This run uses the ASAP7 PDK with modified .lib files. The gates' delay, capacitance and power values were changed, so the results differ from those of the original ASAP7. The other PDK files (.lef, .gds, wire RC) are unchanged.

==> src/rtl/dmem_responder_pkg.sv <==
// Shared definitions for the data-memory responder: state encoding, widths,
// and the alignment helper used by the access stage.
package dmem_responder_pkg;

  localparam int DMEM_ADDR_W = 8;
  localparam int BYTE_OFF_W  = 2;
  localparam int DATA_W      = 32;
  localparam int CNT_W       = 4;

  typedef enum logic [1:0] {
    ST_IDLE = 2'd0,
    ST_BUSY = 2'd1,
    ST_RESP = 2'd2
  } state_e;

  function automatic logic is_misaligned(input logic [BYTE_OFF_W-1:0] byte_off);
    return byte_off != '0;
  endfunction

endpackage

==> src/rtl/dmem_array.sv <==
// Word storage: one synchronous write port, one combinational read port,
// every word cleared by the asynchronous reset.
module dmem_array
  import dmem_responder_pkg::*;
#(
  parameter int ADDR_W = DMEM_ADDR_W
) (
  input  logic                       clk,
  input  logic                       areset,
  input  logic                       we,
  input  logic [ADDR_W-BYTE_OFF_W-1:0] waddr,
  input  logic [DATA_W-1:0]          wdata,
  input  logic [ADDR_W-BYTE_OFF_W-1:0] raddr,
  output logic [DATA_W-1:0]          rdata
);

  localparam int WORDS = 2 ** (ADDR_W - BYTE_OFF_W);

  logic [DATA_W-1:0] mem_q [WORDS];

  always_ff @(posedge clk or negedge areset) begin
    if (!areset) begin
      for (int i = 0; i < WORDS; i++) begin
        mem_q[i] <= '0;
      end
    end else if (we) begin
      mem_q[waddr] <= wdata;
    end
  end

  assign rdata = mem_q[raddr];

endmodule

==> src/rtl/dmem_responder.sv <==
// Valid/ready data-memory responder: one outstanding request, programmable
// access latency, response held until the initiator accepts it.
module dmem_responder
  import dmem_responder_pkg::*;
#(
  parameter int ADDR_W  = DMEM_ADDR_W,
  parameter int LATENCY = 2
) (
  input  logic              clk,
  input  logic              areset,
  input  logic              req_valid,
  output logic              req_ready,
  input  logic              req_write,
  input  logic [ADDR_W-1:0] req_addr,
  input  logic [DATA_W-1:0] req_wdata,
  output logic              rsp_valid,
  input  logic              rsp_ready,
  output logic [DATA_W-1:0] rsp_rdata,
  output logic              rsp_err
);

  localparam int               IDX_W    = ADDR_W - BYTE_OFF_W;
  localparam logic [CNT_W-1:0] CNT_LOAD = CNT_W'(LATENCY - 1);

  state_e             state_q, state_d;
  logic [CNT_W-1:0]   cnt_q, cnt_d;
  logic [DATA_W-1:0]  rdata_q, rdata_d;
  logic               err_q, err_d;

  logic               wr_q;
  logic [ADDR_W-1:0]  addr_q;
  logic [DATA_W-1:0]  wdata_q;

  logic               capture;
  logic               mem_we;
  logic [DATA_W-1:0]  mem_rdata;
  logic [IDX_W-1:0]   word_idx;

  assign word_idx = addr_q[ADDR_W-1:BYTE_OFF_W];

  dmem_array #(
    .ADDR_W (ADDR_W)
  ) u_array (
    .clk    (clk),
    .areset (areset),
    .we     (mem_we),
    .waddr  (word_idx),
    .wdata  (wdata_q),
    .raddr  (word_idx),
    .rdata  (mem_rdata)
  );

  always_comb begin
    state_d = state_q;
    cnt_d   = cnt_q;
    rdata_d = rdata_q;
    err_d   = err_q;
    capture = 1'b0;
    mem_we  = 1'b0;
    case (state_q)
      ST_IDLE: begin
        if (req_valid) begin
          capture = 1'b1;
          cnt_d   = CNT_LOAD;
          state_d = ST_BUSY;
        end
      end
      ST_BUSY: begin
        if (cnt_q != '0) begin
          cnt_d = cnt_q - 1'b1;
        end else begin
          // Access happens on the edge that enters RESP; misaligned requests never touch storage.
          state_d = ST_RESP;
          if (is_misaligned(addr_q[BYTE_OFF_W-1:0])) begin
            rdata_d = '0;
            err_d   = 1'b1;
          end else begin
            err_d   = 1'b0;
            rdata_d = wr_q ? '0 : mem_rdata;
            mem_we  = wr_q;
          end
        end
      end
      ST_RESP: begin
        if (rsp_ready) begin
          state_d = ST_IDLE;
        end
      end
      default: state_d = ST_IDLE;
    endcase
  end

  always_ff @(posedge clk or negedge areset) begin
    if (!areset) begin
      state_q <= ST_IDLE;
      cnt_q   <= '0;
      rdata_q <= '0;
      err_q   <= 1'b0;
    end else begin
      state_q <= state_d;
      cnt_q   <= cnt_d;
      rdata_q <= rdata_d;
      err_q   <= err_d;
    end
  end

  // Request payload is only meaningful while BUSY, so it carries no reset.
  always_ff @(posedge clk) begin
    if (capture) begin
      wr_q    <= req_write;
      addr_q  <= req_addr;
      wdata_q <= req_wdata;
    end
  end

  assign req_ready = (state_q == ST_IDLE);
  assign rsp_valid = (state_q == ST_RESP);
  assign rsp_rdata = rdata_q;
  assign rsp_err   = err_q;

endmodule

==> config.mk <==
export PLATFORM = asap7
export DESIGN_NAME = dmem_responder
export DESIGN_NICKNAME = d
export VERILOG_FILES = /design/src/rtl/dmem_responder_pkg.sv /design/src/rtl/dmem_array.sv /design/src/rtl/dmem_responder.sv
export SDC_FILE = /design/constraint.sdc
export NUM_CORES = 2
export LEC_CHECK = 0
export ABC_AREA = 0
export ABC_CLOCK_PERIOD_IN_PS = 880
export BC_NLDM_LIB_FILES = /design/modified/asap7sc7p5t_AO_RVT_FF_nldm_211120.lib /design/modified/asap7sc7p5t_INVBUF_RVT_FF_nldm_220122.lib /design/modified/asap7sc7p5t_OA_RVT_FF_nldm_211120.lib /design/modified/asap7sc7p5t_SIMPLE_RVT_FF_nldm_211120.lib /design/modified/asap7sc7p5t_SEQ_RVT_FF_nldm_220123.lib
export BUFFER_PORTS_ARGS = -buffer_cell BUFx3_ASAP7_75t_R
export CAP_MARGIN = 20
export CORE_MARGIN = 1
export CORE_UTILIZATION = 40
export CORNER = BC
export DETAILED_ROUTE_END_ITERATION = 12
export GPL_ROUTABILITY_DRIVEN = 0
export GPL_TIMING_DRIVEN = 1
export PLACE_DENSITY = 0.64
export SLEW_MARGIN = 20
export SYNTH_ARGS = -nofsm -noshare
export SYNTH_HDL_FRONTEND = slang
export SYNTH_SLANG_ARGS = --single-unit
==> constraint.sdc <==
# times in ps, capacitances in fF
create_clock -name clk -period 880 [get_ports clk]
set_input_delay 132 -clock clk [delete_from_list [all_inputs] [get_ports clk]]
set_output_delay 132 -clock clk [all_outputs]
set_load 2 [all_outputs]
==> asap7_excerpts/config.mk <==
# From asap7/config.mk (excerpt)
# A value set with ?= is a default, which the design's own settings replace.
export DONT_USE_CELLS          = *x1p*_ASAP7* *xp*_ASAP7*
export DONT_USE_CELLS          += SDF* ICG*
export IO_PLACER_H             ?= M4
export IO_PLACER_V             ?= M5
export PLACE_DENSITY ?= 0.60
export MIN_ROUTING_LAYER       ?= M2
export MIN_CLK_ROUTING_LAYER   ?= M4
export MAX_ROUTING_LAYER       ?= M7
==> asap7_excerpts/tech.lef <==
# From asap7/lef/asap7_tech_1x_201209.lef (excerpt)
LAYER M2
  TYPE ROUTING ;
  DIRECTION HORIZONTAL ;
  WIDTH 0.018 ;
  PITCH 0.045 0.036 ;
END M2
LAYER M3
  TYPE ROUTING ;
  DIRECTION VERTICAL ;
  PITCH 0.036 ;
  WIDTH 0.018 ;
END M3
LAYER M4
  TYPE ROUTING ;
  DIRECTION HORIZONTAL ;
  PITCH 0.048 ;
  WIDTH 0.024 ;
END M4
LAYER M5
  TYPE ROUTING ;
  DIRECTION VERTICAL ;
  PITCH 0.048 ;
  WIDTH 0.024 ;
END M5
LAYER M6
  TYPE ROUTING ;
  DIRECTION HORIZONTAL ;
  PITCH 0.064 ;
  WIDTH 0.032 ;
END M6
LAYER M7
  TYPE ROUTING ;
  DIRECTION VERTICAL ;
  PITCH 0.064 ;
  WIDTH 0.032 ;
  TYPE ROUTING ;
  DIRECTION VERTICAL ;
END M7
# From asap7/lef/asap7sc7p5t_28_R_1x_220121a.lef (excerpt)
SITE asap7sc7p5t
  CLASS CORE ;
  SIZE 0.054 BY 0.270 ;
END asap7sc7p5t
==> asap7_excerpts/setRC.tcl <==
# From asap7/setRC.tcl (excerpt)
# kohm/um and fF/um, for estimates until the routed wires are extracted.
set_layer_rc -layer M2 -resistance 4.62311E-02 -capacitance 1.84542E-01
set_layer_rc -layer M3 -resistance 3.63251E-02 -capacitance 1.53955E-01
set_layer_rc -layer M4 -resistance 2.03083E-02 -capacitance 1.89434E-01
set_layer_rc -layer M5 -resistance 1.93005E-02 -capacitance 1.71593E-01
set_layer_rc -layer M6 -resistance 1.18619E-02 -capacitance 1.76146E-01
set_layer_rc -layer M7 -resistance 1.25311E-02 -capacitance 1.47030E-01
set_wire_rc -signal -resistance 3.23151E-02 -capacitance 1.73323E-01
set_wire_rc -clock -resistance 5.13971E-02 -capacitance 1.44549E-01
==> asap7_excerpts/modified/cells.lib <==
/* modified .lib (not the original values) */
/* An excerpt, not the whole library; the values are the modified ones that the flow read. Cells:
   for some kinds of gate, the type with the most total area after synthesis. Some cells of the
   worst setup path after layout are included. Some of that path's arcs have their delay table, with
   only the index points near the path's slews and loads. Where several tables fit an arc's edges,
   the slowest sets its delay; tables that set no delay on this path are left out. The other tables
   are samples, cut to their first index points. Units and nominal conditions, the same in each
   file, are given once. Everything else is left out. */
/* /design/modified/asap7sc7p5t_AO_RVT_FF_nldm_211120.lib (modified) */
library (asap7sc7p5t_AO_RVT_FF_nldm_211120) {
  delay_model : table_lookup;
  capacitive_load_unit (1,ff);
  leakage_power_unit : "1pW";
  time_unit : "1ps";
  voltage_unit : "1V";
  nom_voltage : 0.77;
  lu_table_template (delay_template_7x7_x1) {
    variable_1 : input_net_transition;
    variable_2 : total_output_net_capacitance;
  }
  power_lut_template (power_template_7x7_x1) {
    variable_1 : input_transition_time;
    variable_2 : total_output_net_capacitance;
  }
  cell (AO22x1_ASAP7_75t_R) {
    area : 0.13122;
    pin (Y) {
      direction : output;
      function : "(A1 * A2) + (B1 * B2)";
      timing () {
        related_pin : "B2";
        timing_sense : positive_unate;
        timing_type : combinational;
        when : "(!A1 * A2 * B1)";
        cell_rise (delay_template_7x7_x1) {
          index_1 ("10, 20");
          index_2 ("0.72, 1.44");
          values ( \
            "16.9292, 19.4971", \
            "19.6003, 22.1563" \
          );
        }
      }
    }
    pin (A1) {
      direction : input;
      capacitance : 0.373609;
    }
    pin (A2) {
      direction : input;
      capacitance : 0.405984;
    }
    pin (B1) {
      direction : input;
      capacitance : 0.395537;
    }
    pin (B2) {
      direction : input;
      capacitance : 0.419516;
    }
  }
  cell (AOI21x1_ASAP7_75t_R) {
    area : 0.11664;
    leakage_power () {
      value : 66.2499;
    }
    pin (Y) {
      direction : output;
      function : "(!A1 * !B) + (!A2 * !B)";
      internal_power () {
        related_pin : "B";
        when : "(!A1 * !A2)";
        rise_power (power_template_7x7_x1) {
          index_1 ("5, 10, 20");
          index_2 ("0.36, 0.72, 1.44");
          values ( \
            "0.263088, 0.266961, 0.270987", \
            "0.258661, 0.260809, 0.2646", \
            "0.262099, 0.262868, 0.264247" \
          );
        }
      }
    }
    pin (A1) {
      direction : input;
      capacitance : 1.11581;
    }
    pin (A2) {
      direction : input;
      capacitance : 0.980793;
    }
    pin (B) {
      direction : input;
      capacitance : 1.11746;
    }
  }
}
/* /design/modified/asap7sc7p5t_INVBUF_RVT_FF_nldm_220122.lib (modified) */
library (asap7sc7p5t_INVBUF_RVT_FF_nldm_211120) {
  lu_table_template (delay_template_7x7_x1) {
    variable_1 : input_net_transition;
    variable_2 : total_output_net_capacitance;
  }
  cell (BUFx2_ASAP7_75t_R) {
    area : 0.0729;
    leakage_power () {
      value : 47.8382;
    }
    pin (Y) {
      direction : output;
      function : "A";
    }
    pin (A) {
      direction : input;
      capacitance : 0.496256;
    }
  }
  cell (BUFx6f_ASAP7_75t_R) {
    area : 0.1458;
    pin (Y) {
      direction : output;
      function : "A";
      timing () {
        related_pin : "A";
        timing_sense : positive_unate;
        timing_type : combinational;
        cell_fall (delay_template_7x7_x1) {
          index_1 ("160, 320");
          index_2 ("23.04, 46.08, 92.16");
          values ( \
            "63.641, 76.5204, 101.399", \
            "82.3752, 95.5833, 120.559" \
          );
        }
      }
    }
    pin (A) {
      direction : input;
      capacitance : 1.14652;
    }
  }
  cell (INVx1_ASAP7_75t_R) {
    area : 0.04374;
    leakage_power () {
      value : 27.0714;
    }
    pin (Y) {
      direction : output;
      function : "!A";
    }
    pin (A) {
      direction : input;
      capacitance : 0.587996;
    }
  }
  cell (INVx2_ASAP7_75t_R) {
    area : 0.05832;
    pin (Y) {
      direction : output;
      function : "!A";
      timing () {
        related_pin : "A";
        timing_sense : negative_unate;
        timing_type : combinational;
        cell_fall (delay_template_7x7_x1) {
          index_1 ("160, 320");
          index_2 ("5.76, 11.52, 23.04, 46.08");
          values ( \
            "40.8106, 61.9133, 93.8958, 142.098", \
            "51.0887, 79.4436, 122.518, 186.105" \
          );
        }
      }
    }
    pin (A) {
      direction : input;
      capacitance : 1.13559;
    }
  }
}
/* /design/modified/asap7sc7p5t_OA_RVT_FF_nldm_211120.lib (modified) */
library (asap7sc7p5t_OA_RVT_FF_nldm_211120) {
  lu_table_template (delay_template_7x7_x1) {
    variable_1 : input_net_transition;
    variable_2 : total_output_net_capacitance;
  }
  cell (OA22x2_ASAP7_75t_R) {
    area : 0.1458;
    pin (Y) {
      direction : output;
      function : "(A1 * B1) + (A1 * B2) + (A2 * B1) + (A2 * B2)";
      timing () {
        related_pin : "A2";
        timing_sense : positive_unate;
        timing_type : combinational;
        when : "(!A1 * B1 * !B2)";
        cell_fall (delay_template_7x7_x1) {
          index_1 ("80, 160, 320");
          index_2 ("1.44, 2.88");
          values ( \
            "46.0053, 49.8685", \
            "59.2944, 63.5402", \
            "78.6182, 83.3772" \
          );
        }
      }
    }
    pin (A1) {
      direction : input;
      capacitance : 0.476435;
    }
    pin (A2) {
      direction : input;
      capacitance : 0.506681;
    }
    pin (B1) {
      direction : input;
      capacitance : 0.439298;
    }
    pin (B2) {
      direction : input;
      capacitance : 0.482201;
    }
  }
  cell (OAI22x1_ASAP7_75t_R) {
    area : 0.1458;
    leakage_power () {
      value : 75.6491;
    }
    pin (Y) {
      direction : output;
      function : "(!A1 * !A2) + (!B1 * !B2)";
    }
    pin (A1) {
      direction : input;
      capacitance : 0.934159;
    }
    pin (A2) {
      direction : input;
      capacitance : 1.04145;
    }
    pin (B1) {
      direction : input;
      capacitance : 0.861424;
    }
    pin (B2) {
      direction : input;
      capacitance : 0.974423;
    }
  }
}
/* /design/modified/asap7sc7p5t_SIMPLE_RVT_FF_nldm_211120.lib (modified) */
library (asap7sc7p5t_SIMPLE_RVT_FF_nldm_250407) {
  lu_table_template (delay_template_7x7) {
    variable_1 : input_net_transition;
    variable_2 : total_output_net_capacitance;
  }
  power_lut_template (power_template_7x7) {
    variable_1 : input_transition_time;
    variable_2 : total_output_net_capacitance;
  }
  cell (AND3x1_ASAP7_75t_R) {
    area : 0.08748;
    cell_leakage_power : 39.3342;
    leakage_power () {
      value : 39.3342;
    }
    pin (Y) {
      direction : output;
      function : "(A * B * C)";
      internal_power () {
        related_pin : "C";
        rise_power (power_template_7x7) {
          index_1 ("5, 10, 20");
          index_2 ("0.72, 1.44");
          values ( \
            "0.34764, 0.357081", \
            "0.337389, 0.346728", \
            "0.327878, 0.333988" \
          );
        }
      }
    }
    pin (A) {
      direction : input;
      capacitance : 0.581457;
    }
    pin (B) {
      direction : input;
      capacitance : 0.545078;
    }
    pin (C) {
      direction : input;
      capacitance : 0.574421;
    }
  }
  cell (AND4x1_ASAP7_75t_R) {
    area : 0.10206;
    pin (Y) {
      direction : output;
      function : "(A * B * C * D)";
      timing () {
        related_pin : "C";
        timing_sense : positive_unate;
        timing_type : combinational;
        cell_fall (delay_template_7x7) {
          index_1 ("10, 20");
          index_2 ("0.72, 1.44");
          values ( \
            "16.9321, 19.4394", \
            "20.6454, 23.1859" \
          );
        }
      }
    }
    pin (A) {
      direction : input;
      capacitance : 0.585255;
    }
    pin (B) {
      direction : input;
      capacitance : 0.546335;
    }
    pin (C) {
      direction : input;
      capacitance : 0.544779;
    }
    pin (D) {
      direction : input;
      capacitance : 0.56075;
    }
  }
  cell (NAND2x1_ASAP7_75t_R) {
    area : 0.08748;
    cell_leakage_power : 40.8928;
    leakage_power () {
      value : 40.8928;
    }
    pin (Y) {
      direction : output;
      function : "(!A) + (!B)";
      timing () {
        related_pin : "A";
        timing_sense : negative_unate;
        timing_type : combinational;
        cell_rise (delay_template_7x7) {
          index_1 ("5, 10");
          index_2 ("0.72, 1.44");
          values ( \
            "9.22838, 11.6111", \
            "11.1788, 13.5758" \
          );
        }
      }
    }
    pin (A) {
      direction : input;
      capacitance : 0.873974;
    }
    pin (B) {
      direction : input;
      capacitance : 0.875246;
    }
  }
  cell (NOR2x1_ASAP7_75t_R) {
    area : 0.08748;
    cell_leakage_power : 33.9459;
    leakage_power () {
      value : 33.9459;
    }
    pin (Y) {
      direction : output;
      function : "(!A * !B)";
      timing () {
        related_pin : "A";
        timing_sense : negative_unate;
        timing_type : combinational;
        cell_rise (delay_template_7x7) {
          index_1 ("5, 10");
          index_2 ("0.72, 1.44, 2.88");
          values ( \
            "7.82545, 10.0042, 14.2655", \
            "9.23107, 11.4793, 15.762" \
          );
        }
      }
    }
    pin (A) {
      direction : input;
      capacitance : 0.871552;
    }
    pin (B) {
      direction : input;
      capacitance : 0.883352;
    }
  }
  cell (OR4x1_ASAP7_75t_R) {
    area : 0.10206;
    cell_leakage_power : 43.7057;
    leakage_power () {
      value : 43.7057;
    }
    pin (Y) {
      direction : output;
      function : "(A) + (B) + (C) + (D)";
    }
    pin (A) {
      direction : input;
      capacitance : 0.47299;
    }
    pin (B) {
      direction : input;
      capacitance : 0.441824;
    }
    pin (C) {
      direction : input;
      capacitance : 0.44088;
    }
    pin (D) {
      direction : input;
      capacitance : 0.453919;
    }
  }
  cell (OR5x1_ASAP7_75t_R) {
    area : 0.11664;
    pin (Y) {
      direction : output;
      function : "(A) + (B) + (C) + (D) + (E)";
      timing () {
        related_pin : "B";
        timing_sense : positive_unate;
        timing_type : combinational;
        cell_rise (delay_template_7x7) {
          index_1 ("40, 80");
          index_2 ("0.72, 1.44");
          values ( \
            "31.1618, 34.4912", \
            "38.0823, 41.5457" \
          );
        }
      }
    }
    pin (A) {
      direction : input;
      capacitance : 0.408485;
    }
    pin (B) {
      direction : input;
      capacitance : 0.376184;
    }
    pin (C) {
      direction : input;
      capacitance : 0.374741;
    }
    pin (D) {
      direction : input;
      capacitance : 0.375034;
    }
    pin (E) {
      direction : input;
      capacitance : 0.404387;
    }
  }
  cell (TIEHIx1_ASAP7_75t_R) {
    area : 0.04374;
    cell_leakage_power : 0.44972;
    leakage_power () {
      value : 0.44972;
    }
    pin (H) {
      direction : output;
      function : "1";
    }
  }
}
/* /design/modified/asap7sc7p5t_SEQ_RVT_FF_nldm_220123.lib (modified) */
library (asap7sc7p5t_SEQ_RVT_FF_nldm_220123) {
  lu_table_template (delay_template_7x7) {
    variable_1 : input_net_transition;
    variable_2 : total_output_net_capacitance;
  }
  power_lut_template (passive_power_template_7x1) {
    variable_1 : input_transition_time;
  }
  cell (DFFASRHQNx1_ASAP7_75t_R) {
    area : 0.37908;
    leakage_power () {
      value : 150.63;
    }
    pin (QN) {
      direction : output;
      function : "IQN";
    }
    pin (CLK) {
      direction : input;
      capacitance : 0.362269;
      internal_power () {
        when : "(!D * !RESETN * !SETN * !QN)";
        rise_power (passive_power_template_7x1) {
          index_1 ("5, 10");
          values ( \
            "0.230805, 0.227465" \
          );
        }
      }
    }
    pin (D) {
      direction : input;
      capacitance : 0.448869;
    }
    pin (RESETN) {
      direction : input;
      capacitance : 0.578094;
    }
    pin (SETN) {
      direction : input;
      capacitance : 0.838411;
    }
    ff (IQN,IQNN) {
      clear : "!SETN";
      clocked_on : "CLK";
      next_state : "!D";
      preset : "!RESETN";
    }
  }
  cell (DFFHQNx1_ASAP7_75t_R) {
    area : 0.2916;
    pin (QN) {
      direction : output;
      function : "IQN";
      timing () {
        related_pin : "CLK";
        timing_sense : non_unate;
        timing_type : rising_edge;
        cell_rise (delay_template_7x7) {
          index_1 ("10, 20");
          index_2 ("23.04, 46.08");
          values ( \
            "102.563, 164.659", \
            "105.215, 167.32" \
          );
        }
      }
    }
    pin (CLK) {
      direction : input;
      capacitance : 0.375847;
    }
    pin (D) {
      direction : input;
      capacitance : 0.447372;
    }
    ff (IQN,IQNN) {
      clocked_on : "CLK";
      next_state : "!D";
    }
  }
}
(results with the modified .lib)
## Word-level counts from Yosys, hierarchy flattened

Index checks and enable logic that the tools add are counted.

| storage, ports and cells | value |
|---|---|
| bits in registers | 2,128 |
| input bits | 45 |
| output and inout port bits | 35 |
| logic and storage cells | 111 |

| operators by class | value |
|---|---|
| add/sub/neg operators | 1 |
| magnitude comparators | 2 |
| equal/unequal tests | 6 |
| muxes and demuxes | 21 |
| bitwise gates (word level) | 2 |
| reductions and logical operators | 8 |

Operators with widths:

| operator | count |
|---|---|
| bitwise mux 2048 bit | 1 |
| binary-select mux 32 bit (select 6 bit) | 1 |
| demux 32 bit (select 6 bit) | 1 |
| 2-to-1 mux 32 bit | 5 |
| 2-to-1 mux 4 bit | 2 |
| one-hot mux 4 bit (2 select lines) | 1 |
| greater-or-equal comparator 7 bit (second input constant) | 1 |
| less-than comparator 7 x 1 -> 1 bit (second input constant) | 1 |
| inverter 6 -> 7 bit | 1 |
| 2-to-1 mux 1 bit | 6 |
| 2-to-1 mux 2 bit | 3 |
| inequality test 2 bit (second input constant) | 3 |
| one-hot mux 2 bit (3 select lines) | 1 |
| AND reduction 3 bit | 2 |
| nonzero test 2 bit | 2 |
| nonzero test 4 bit | 1 |
| subtractor 4 x 1 -> 4 bit (second input constant) | 1 |
| equality test 2 x 1 -> 1 bit (second input constant) | 1 |
| equality test 2 bit (second input constant) | 1 |
| logical NOT 2 bit | 1 |
| inequality test 2 x 1 -> 1 bit (second input constant) | 1 |
| AND reduction 2 bit | 1 |
| logical AND 1 bit | 1 |
| inverter 1 bit | 1 |

## Depth between registers and ports, before layout

| logic depth | value |
|---|---|
| depth after elaboration | 6 |
| depth in mapped cells | 12 |
| gate-level depth less buffers | 7 |

## Hierarchy

From an unflattened synthesis, not the netlist that was laid out.

| second synthesis, totals | value |
|---|---|
| cell total of the unflattened synthesis | 11,111 |
| area, all modules | 1,586.858 µm² |

By module, submodules not included:

| module | times used | cells an instance | area an instance (µm²) | seq. area each (µm²) |
|---|---|---|---|---|
| dmem_array | 1 | 10,749 | 1,536.572 | 776.356 |
| dmem_responder | 1 | 362 | 50.286 | 26.740 |

## Worst setup path after synthesis

No wires, ideal clock.

| path | value |
|---|---|
| path kind | register to register |
| start point | register cnt_q[0] |
| end point | register u_array.mem_q[1057] in the netlist's numbering |
| setup time | 15.7 ps |
| arrival | 302.9 ps |
| data required time | 864.3 ps |
| setup slack | 561.4 ps |
| cell stages (with the launch flop) | 10 |
| path buffers | 3 |
| clock period less this slack | 318.6 ps |
| path through | DFFASRHQNx1 > AND3x1 > AND4x1 > BUFx3 > AND4x2 > AND2x4 > BUFx3 > NAND2x1 > BUFx2 > AOI21x1 |

| between the ends | value |
|---|---|
| cells in the longest elaborated chain, start to end | 3 |

Ends and longest elaborated chain:

| element | RTL line | text |
|---|---|---|
| start: declaration | dmem_responder.sv:26 | `logic [CNT_W-1:0] cnt_q, cnt_d;` |
| start signal: assignment | dmem_responder.sv:101 | `cnt_q <= cnt_d;` |
| nonzero test 4 bit | dmem_responder.sv:69 | `if (cnt_q != '0) begin` |
| 2-to-1 mux 1 bit | dmem_responder.sv:69 |  |
| 2-to-1 mux 1 bit | dmem_responder.sv:60 | `case (state_q)` |
| end signal: indexed assignment | dmem_array.sv:27 | `mem_q[waddr] <= wdata;` |
| end: declaration | dmem_array.sv:19 | `logic [DATA_W-1:0] mem_q [WORDS];` |

Every way passes these cells.
A chain may end at the register's enable or synchronous reset.

## Worst setup path after layout

| path | value |
|---|---|
| start point | register addr_q[2] |
| end point | register rdata_q[11] (netlist: rsp_rdata[11]) |

| between the ends | value |
|---|---|
| cells in the longest elaborated chain, start to end | 6 |

Ends and longest elaborated chain:

| element | RTL line | text |
|---|---|---|
| start: declaration | dmem_responder.sv:31 | `logic [ADDR_W-1:0] addr_q;` |
| start signal: assignment | dmem_responder.sv:111 | `addr_q <= req_addr;` |
| inverter 6 -> 7 bit (not written as such) | dmem_array.sv:31 | `assign rdata = mem_q[raddr];` |
| binary-select mux 32 bit (select 6 bit) | dmem_array.sv:31 |  |
| 2-to-1 mux 32 bit (not written as such) (2 in series) | dmem_array.sv:31 |  |
| 2-to-1 mux 32 bit | dmem_responder.sv:79 | `rdata_d = wr_q ? '0 : mem_rdata;` |
| 2-to-1 mux 32 bit | dmem_responder.sv:74 | `if (is_misaligned(addr_q[BYTE_OFF_W-1:0])) begin` |
| end signal: assignment | dmem_responder.sv:102 | `rdata_q <= rdata_d;` |
| end: declaration | dmem_responder.sv:27 | `logic [DATA_W-1:0] rdata_q, rdata_d;` |

Every way passes these cells. The select of a mux whose other input is x is not followed.

## Use of the excerpt's cells after synthesis

Instances and area:

| library cell | count | area of all instances (µm²) |
|---|---|---|
| DFFASRHQNx1 | 2,087 | 791.140 |
| AOI21x1 | 2,053 | 239.462 |
| AND3x1 | 2,064 | 180.559 |
| OAI22x1 | 710 | 103.518 |
| BUFx2 | 793 | 57.810 |
| OA22x2 | 296 | 43.157 |
| OR4x1 | 158 | 16.125 |
| DFFHQNx1 | 41 | 11.956 |
| AO22x1 | 87 | 11.416 |
| NAND2x1 | 93 | 8.136 |
| AND4x1 | 68 | 6.940 |
| NOR2x1 | 41 | 3.587 |
| BUFx6f | 23 | 3.353 |
| OR5x1 | 28 | 3.266 |
| INVx1 | 69 | 3.018 |
| INVx2 | 3 | 0.175 |
| TIEHIx1 | 1 | 0.044 |
| other types (22) | 772 | 73.148 |
| total | 9,387 | 1,556.809 |

## Cell delays on the worst setup path of the routed design

With extracted wires. A load is pins plus wire; the timer also models wire resistance, so a delay can differ from the table's value at that load.

| start of the path | value |
|---|---|
| path kind | register to register |
| launch clock arrival | 136.0 ps |

Arcs:

| library cell | arc | transitions | input wire delay (ps) | input slew (ps) | load (fF) | arc delay (ps) |
|---|---|---|---|---|---|---|
| DFFHQNx1 | CLK -> QN | rise -> rise | 0.0 | 16.9 | 30.02 | 119.3 |
| INVx2 | A -> Y | rise -> fall | 5.3 | 200.1 | 16.97 | 81.2 |
| OR3x4 | A -> Y | fall -> fall | 2.9 | 120.1 | 64.11 | 140.1 |
| BUFx6f | A -> Y | fall -> fall | 30.5 | 177.6 | 50.32 | 72.2 |
| OA22x2 | A2 -> Y | fall -> fall | 22.4 | 100.0 | 0.84 | 47.7 |
| AND4x1 | C -> Y | fall -> fall | 0.1 | 13.6 | 1.19 | 19.8 |
| OAI22x1 | B1 -> Y | fall -> rise | 0.2 | 11.3 | 1.81 | 18.1 |
| OR5x1 | B -> Y | rise -> rise | 0.3 | 68.1 | 0.61 | 35.5 |
| AO22x1 | B2 -> Y | rise -> rise | 0.1 | 12.1 | 0.64 | 17.2 |

| at the end point | value |
|---|---|
| arrival | 749.1 ps |
| data required time | 994.6 ps |
| setup slack | 245.5 ps |

(results with the modified .lib)
==> reports/qor.txt <==
status: finished, final reports clean
asr flop ratio synth: 0.981
worst path required time: 995 ps
max cap viols: 0
Cell Rows: 230
vias post-DR: 115000
Final Hold Fails: 0
synth top area cells: DFFASRHQNx1 (51%), AOI21x1 (15%), AND3x1 (12%), OAI22x1 (6.6%), BUFx2 (3.7%)
Max Clock Freq: 1.58 GHz
hpwl dp: 28.5 mm
GR Util M2: 0.323
I/O pin count: 80
DRT Pass-1 Iters: 4
DP Cell Count: 11300
Inserted Clock Buffers: 117
Pleak: 544 nW
drt drc: 0
count leader, synth: DFFASRHQNx1
Hold WS: 23.1 ps
kind of start point of the critical path: register
CTS H-tree lvls: 3
worst slew pin tran: 319 ps
wire per inst: 4.24 um
mean post-synth cell area: 0.166 um^2
Final Net Count: 10900
CTS tree: built
Clock Path Buffers: 4
share of the synthesized area in the top cell type: 0.508
Tcrit/Tclk final: 0.721
Worst Skew: 14.6 ps
Vias/cell: 9.92
Core Region: 3870 um^2
Setup CP Type: register to register
Setup TNS: 0 ps
Mapped Cells: 9387
Finished Layout Cells: 11600
final-report setup violation count: 0
GR M4 Demand/Resource: 0.0478
Final min period: 634 ps
Slew Viols, Final: 0
Die ar.: 4150 um^2
Synthesis Warnings: 1
largest net degree at the start of global routing: 124
worst setup margin: 246 ps
most used routing layer: M2
synth unique cells: 39
total grt overflow: 0
initial DRC count: 3325
Reg clk slew, reported paths: 17 ps
ant diodes: 0
share of cells above drive strength 1: 0.117
post-cts sizing count: 0
Final ANT Viol Nets: 0
Die Wd: 64.4 um
# fillers: 17300
Pwr Density: 4890 nW/um^2
Synth Cell Area: 1560 um^2
CP endpoint kind: register
Hold Path Class: input pin to register
Global Route Usage Sum: 0.138
most frequent cells after synthesis: DFFASRHQNx1 (2087), AND3x1 (2064), AOI21x1 (2053), BUFx2 (793), OAI22x1 (710)
Layout area overhead: 9.01%
die height: 64.4 um
post-synthesis sequential area ratio: 0.516
post-place setup slack: 282 ps
final WL: 49.2 mm
CP Max Fanout: 41
CP arrival: 749 ps
clock latency on the worst-skew pair: 142 ps
Port Buffers: 79
initial core utilization: 0.402
Yosys reg bits: 2128
GR Layer Usage M3: 0.282
cell taking the most area after synthesis: DFFASRHQNx1
clock tree root driver cell: BUFx16f
first-pass GRT wire length: 68.6 mm
RSZ-0062 raised after global routing: false
Peak VDD IR: 3.71 mV
max_slew headroom: 0.00302
vias in the first global route: 96500
ys flop type: DFFASRHQNx1
CTS Sinks: 2128
-- kinds of logic after synthesis --
| group | Yosys count | share of synthesized area |
|---|---|---|
| simple gates | 2667 | 0.153 |
| flops | 2128 | 0.516 |
| compound gates | 3344 | 0.269 |
| other cells | 1 | 0.0000281 |
| buf+inv | 1247 | 0.0620 |
-- cells in the final DEF, fill, tap and decap left out, types with 5 or more instances in the layout --
cell type	Yosys	layout
AND2x2	158	153
AND2x6	0	13
AND3x1	2064	2060
AND4x1	68	68
AO21x1	103	103
AO22x1	87	87
AO31x2	8	8
AOI21x1	2053	2053
BUFx12f	2	11
BUFx16f	0	78
BUFx2	793	48
BUFx24	0	109
BUFx3	341	224
BUFx6f	23	65
BUFx8	0	17
DFFASRHQNx1	2087	2087
DFFHQNx1	41	19
DFFHQNx2	0	21
INVx1	69	69
INVx2	3	24
INVx3	0	24
INVx4	0	8
NAND2x1	93	26
NAND2x2	4	71
NOR2x1	41	41
OA211x2	38	38
OA21x2	32	32
OA22x2	296	296
OAI22x1	710	710
OR2x2	6	5
OR3x1	34	29
OR4x1	158	158
OR5x1	28	28
TIEHIx1	1	2087
-- registers in the layout, summed over array words and instances (netlist names) --
signal and cells:
rsp_err 1, addr_q 8, cnt_q 4, wdata_q 32, wr_q 1, u_array.mem_q 2048
state_q 2, rsp_rdata 32
-- power by group --
part	internal, mW	switching [mW]	total, mW
Sequential	2.01	0.628	2.64
Combinational	0.660	2.26	2.92
Clock	1.62	1.12	2.74
Total	4.30	4.00	8.30
-- repair_timing --
action	4_1_cts	5_1_grt
hold buffers	36	0
setup buffers	0	0
endpoints found under the hold margin	55	0
-- worst max-delay path, stage by stage (launching register included) --
cell and delay, ps:
DFFHQNx1 119, INVx2 81, OR3x4 140, BUFx6f 72
OA22x2 48, AND4x1 20, OAI22x1 18, OR5x1 35
AO22x1 17
-- routing by layer --
layer,vias up,wire length (um),share of wire
M1,34900,-,-
M2,68000,15500,0.32
M3,11500,24400,0.50
M4,637,7990,0.16
M5,19,1150,0.023
M6,0,30,0.00061
M7,-,0,0
-- path summary, 6_finish.rpt --
path	slack, ps	from	endpoint	cells after the start
worst min register to register	39	u_array.mem_q[739]$_DFFE_PN0P_	u_array.mem_q[739]$_DFFE_PN0P_	1
worst max-delay path	246	addr_q[2]$_DFFE_PP_	rsp_rdata[11]$_DFFE_PN0P_	8
worst max register to register	246	addr_q[2]$_DFFE_PP_	rsp_rdata[11]$_DFFE_PN0P_	8
min in group asynchronous	27	areset	u_array.mem_q[1533]$_DFFE_PN0P_	2
worst min-delay path	23	req_write	wr_q$_DFFE_PP_	3
max in group asynchronous	569	areset	u_array.mem_q[2025]$_DFFE_PN0P_	5
-- layout make-up --
cell class                      instances  area [um^2]  area share
Clock buffer                          151         55.1      0.0325
Clock inverter                         57         4.39     0.00259
Inverter                               72         3.22     0.00190
Multi-Input combinational cell       6011          662       0.390
Sequential cell                      2128          803       0.473
Tap cell                              692         20.2      0.0119
Tie cell                             2087         91.3      0.0538
Timing Repair Buffer                  407         57.2      0.0337
-- stage by stage --
stage	instance area, um^2	power (mW)	util
floorplan	1650	4.70	-
global placement	1610	5.43	0.416
detailed placement	1610	5.48	0.416
CTS	1670	8.16	0.432
global route	1700	8.47	0.439
finish	1700	8.30	0.439
(Power assumes the default switching activity.)
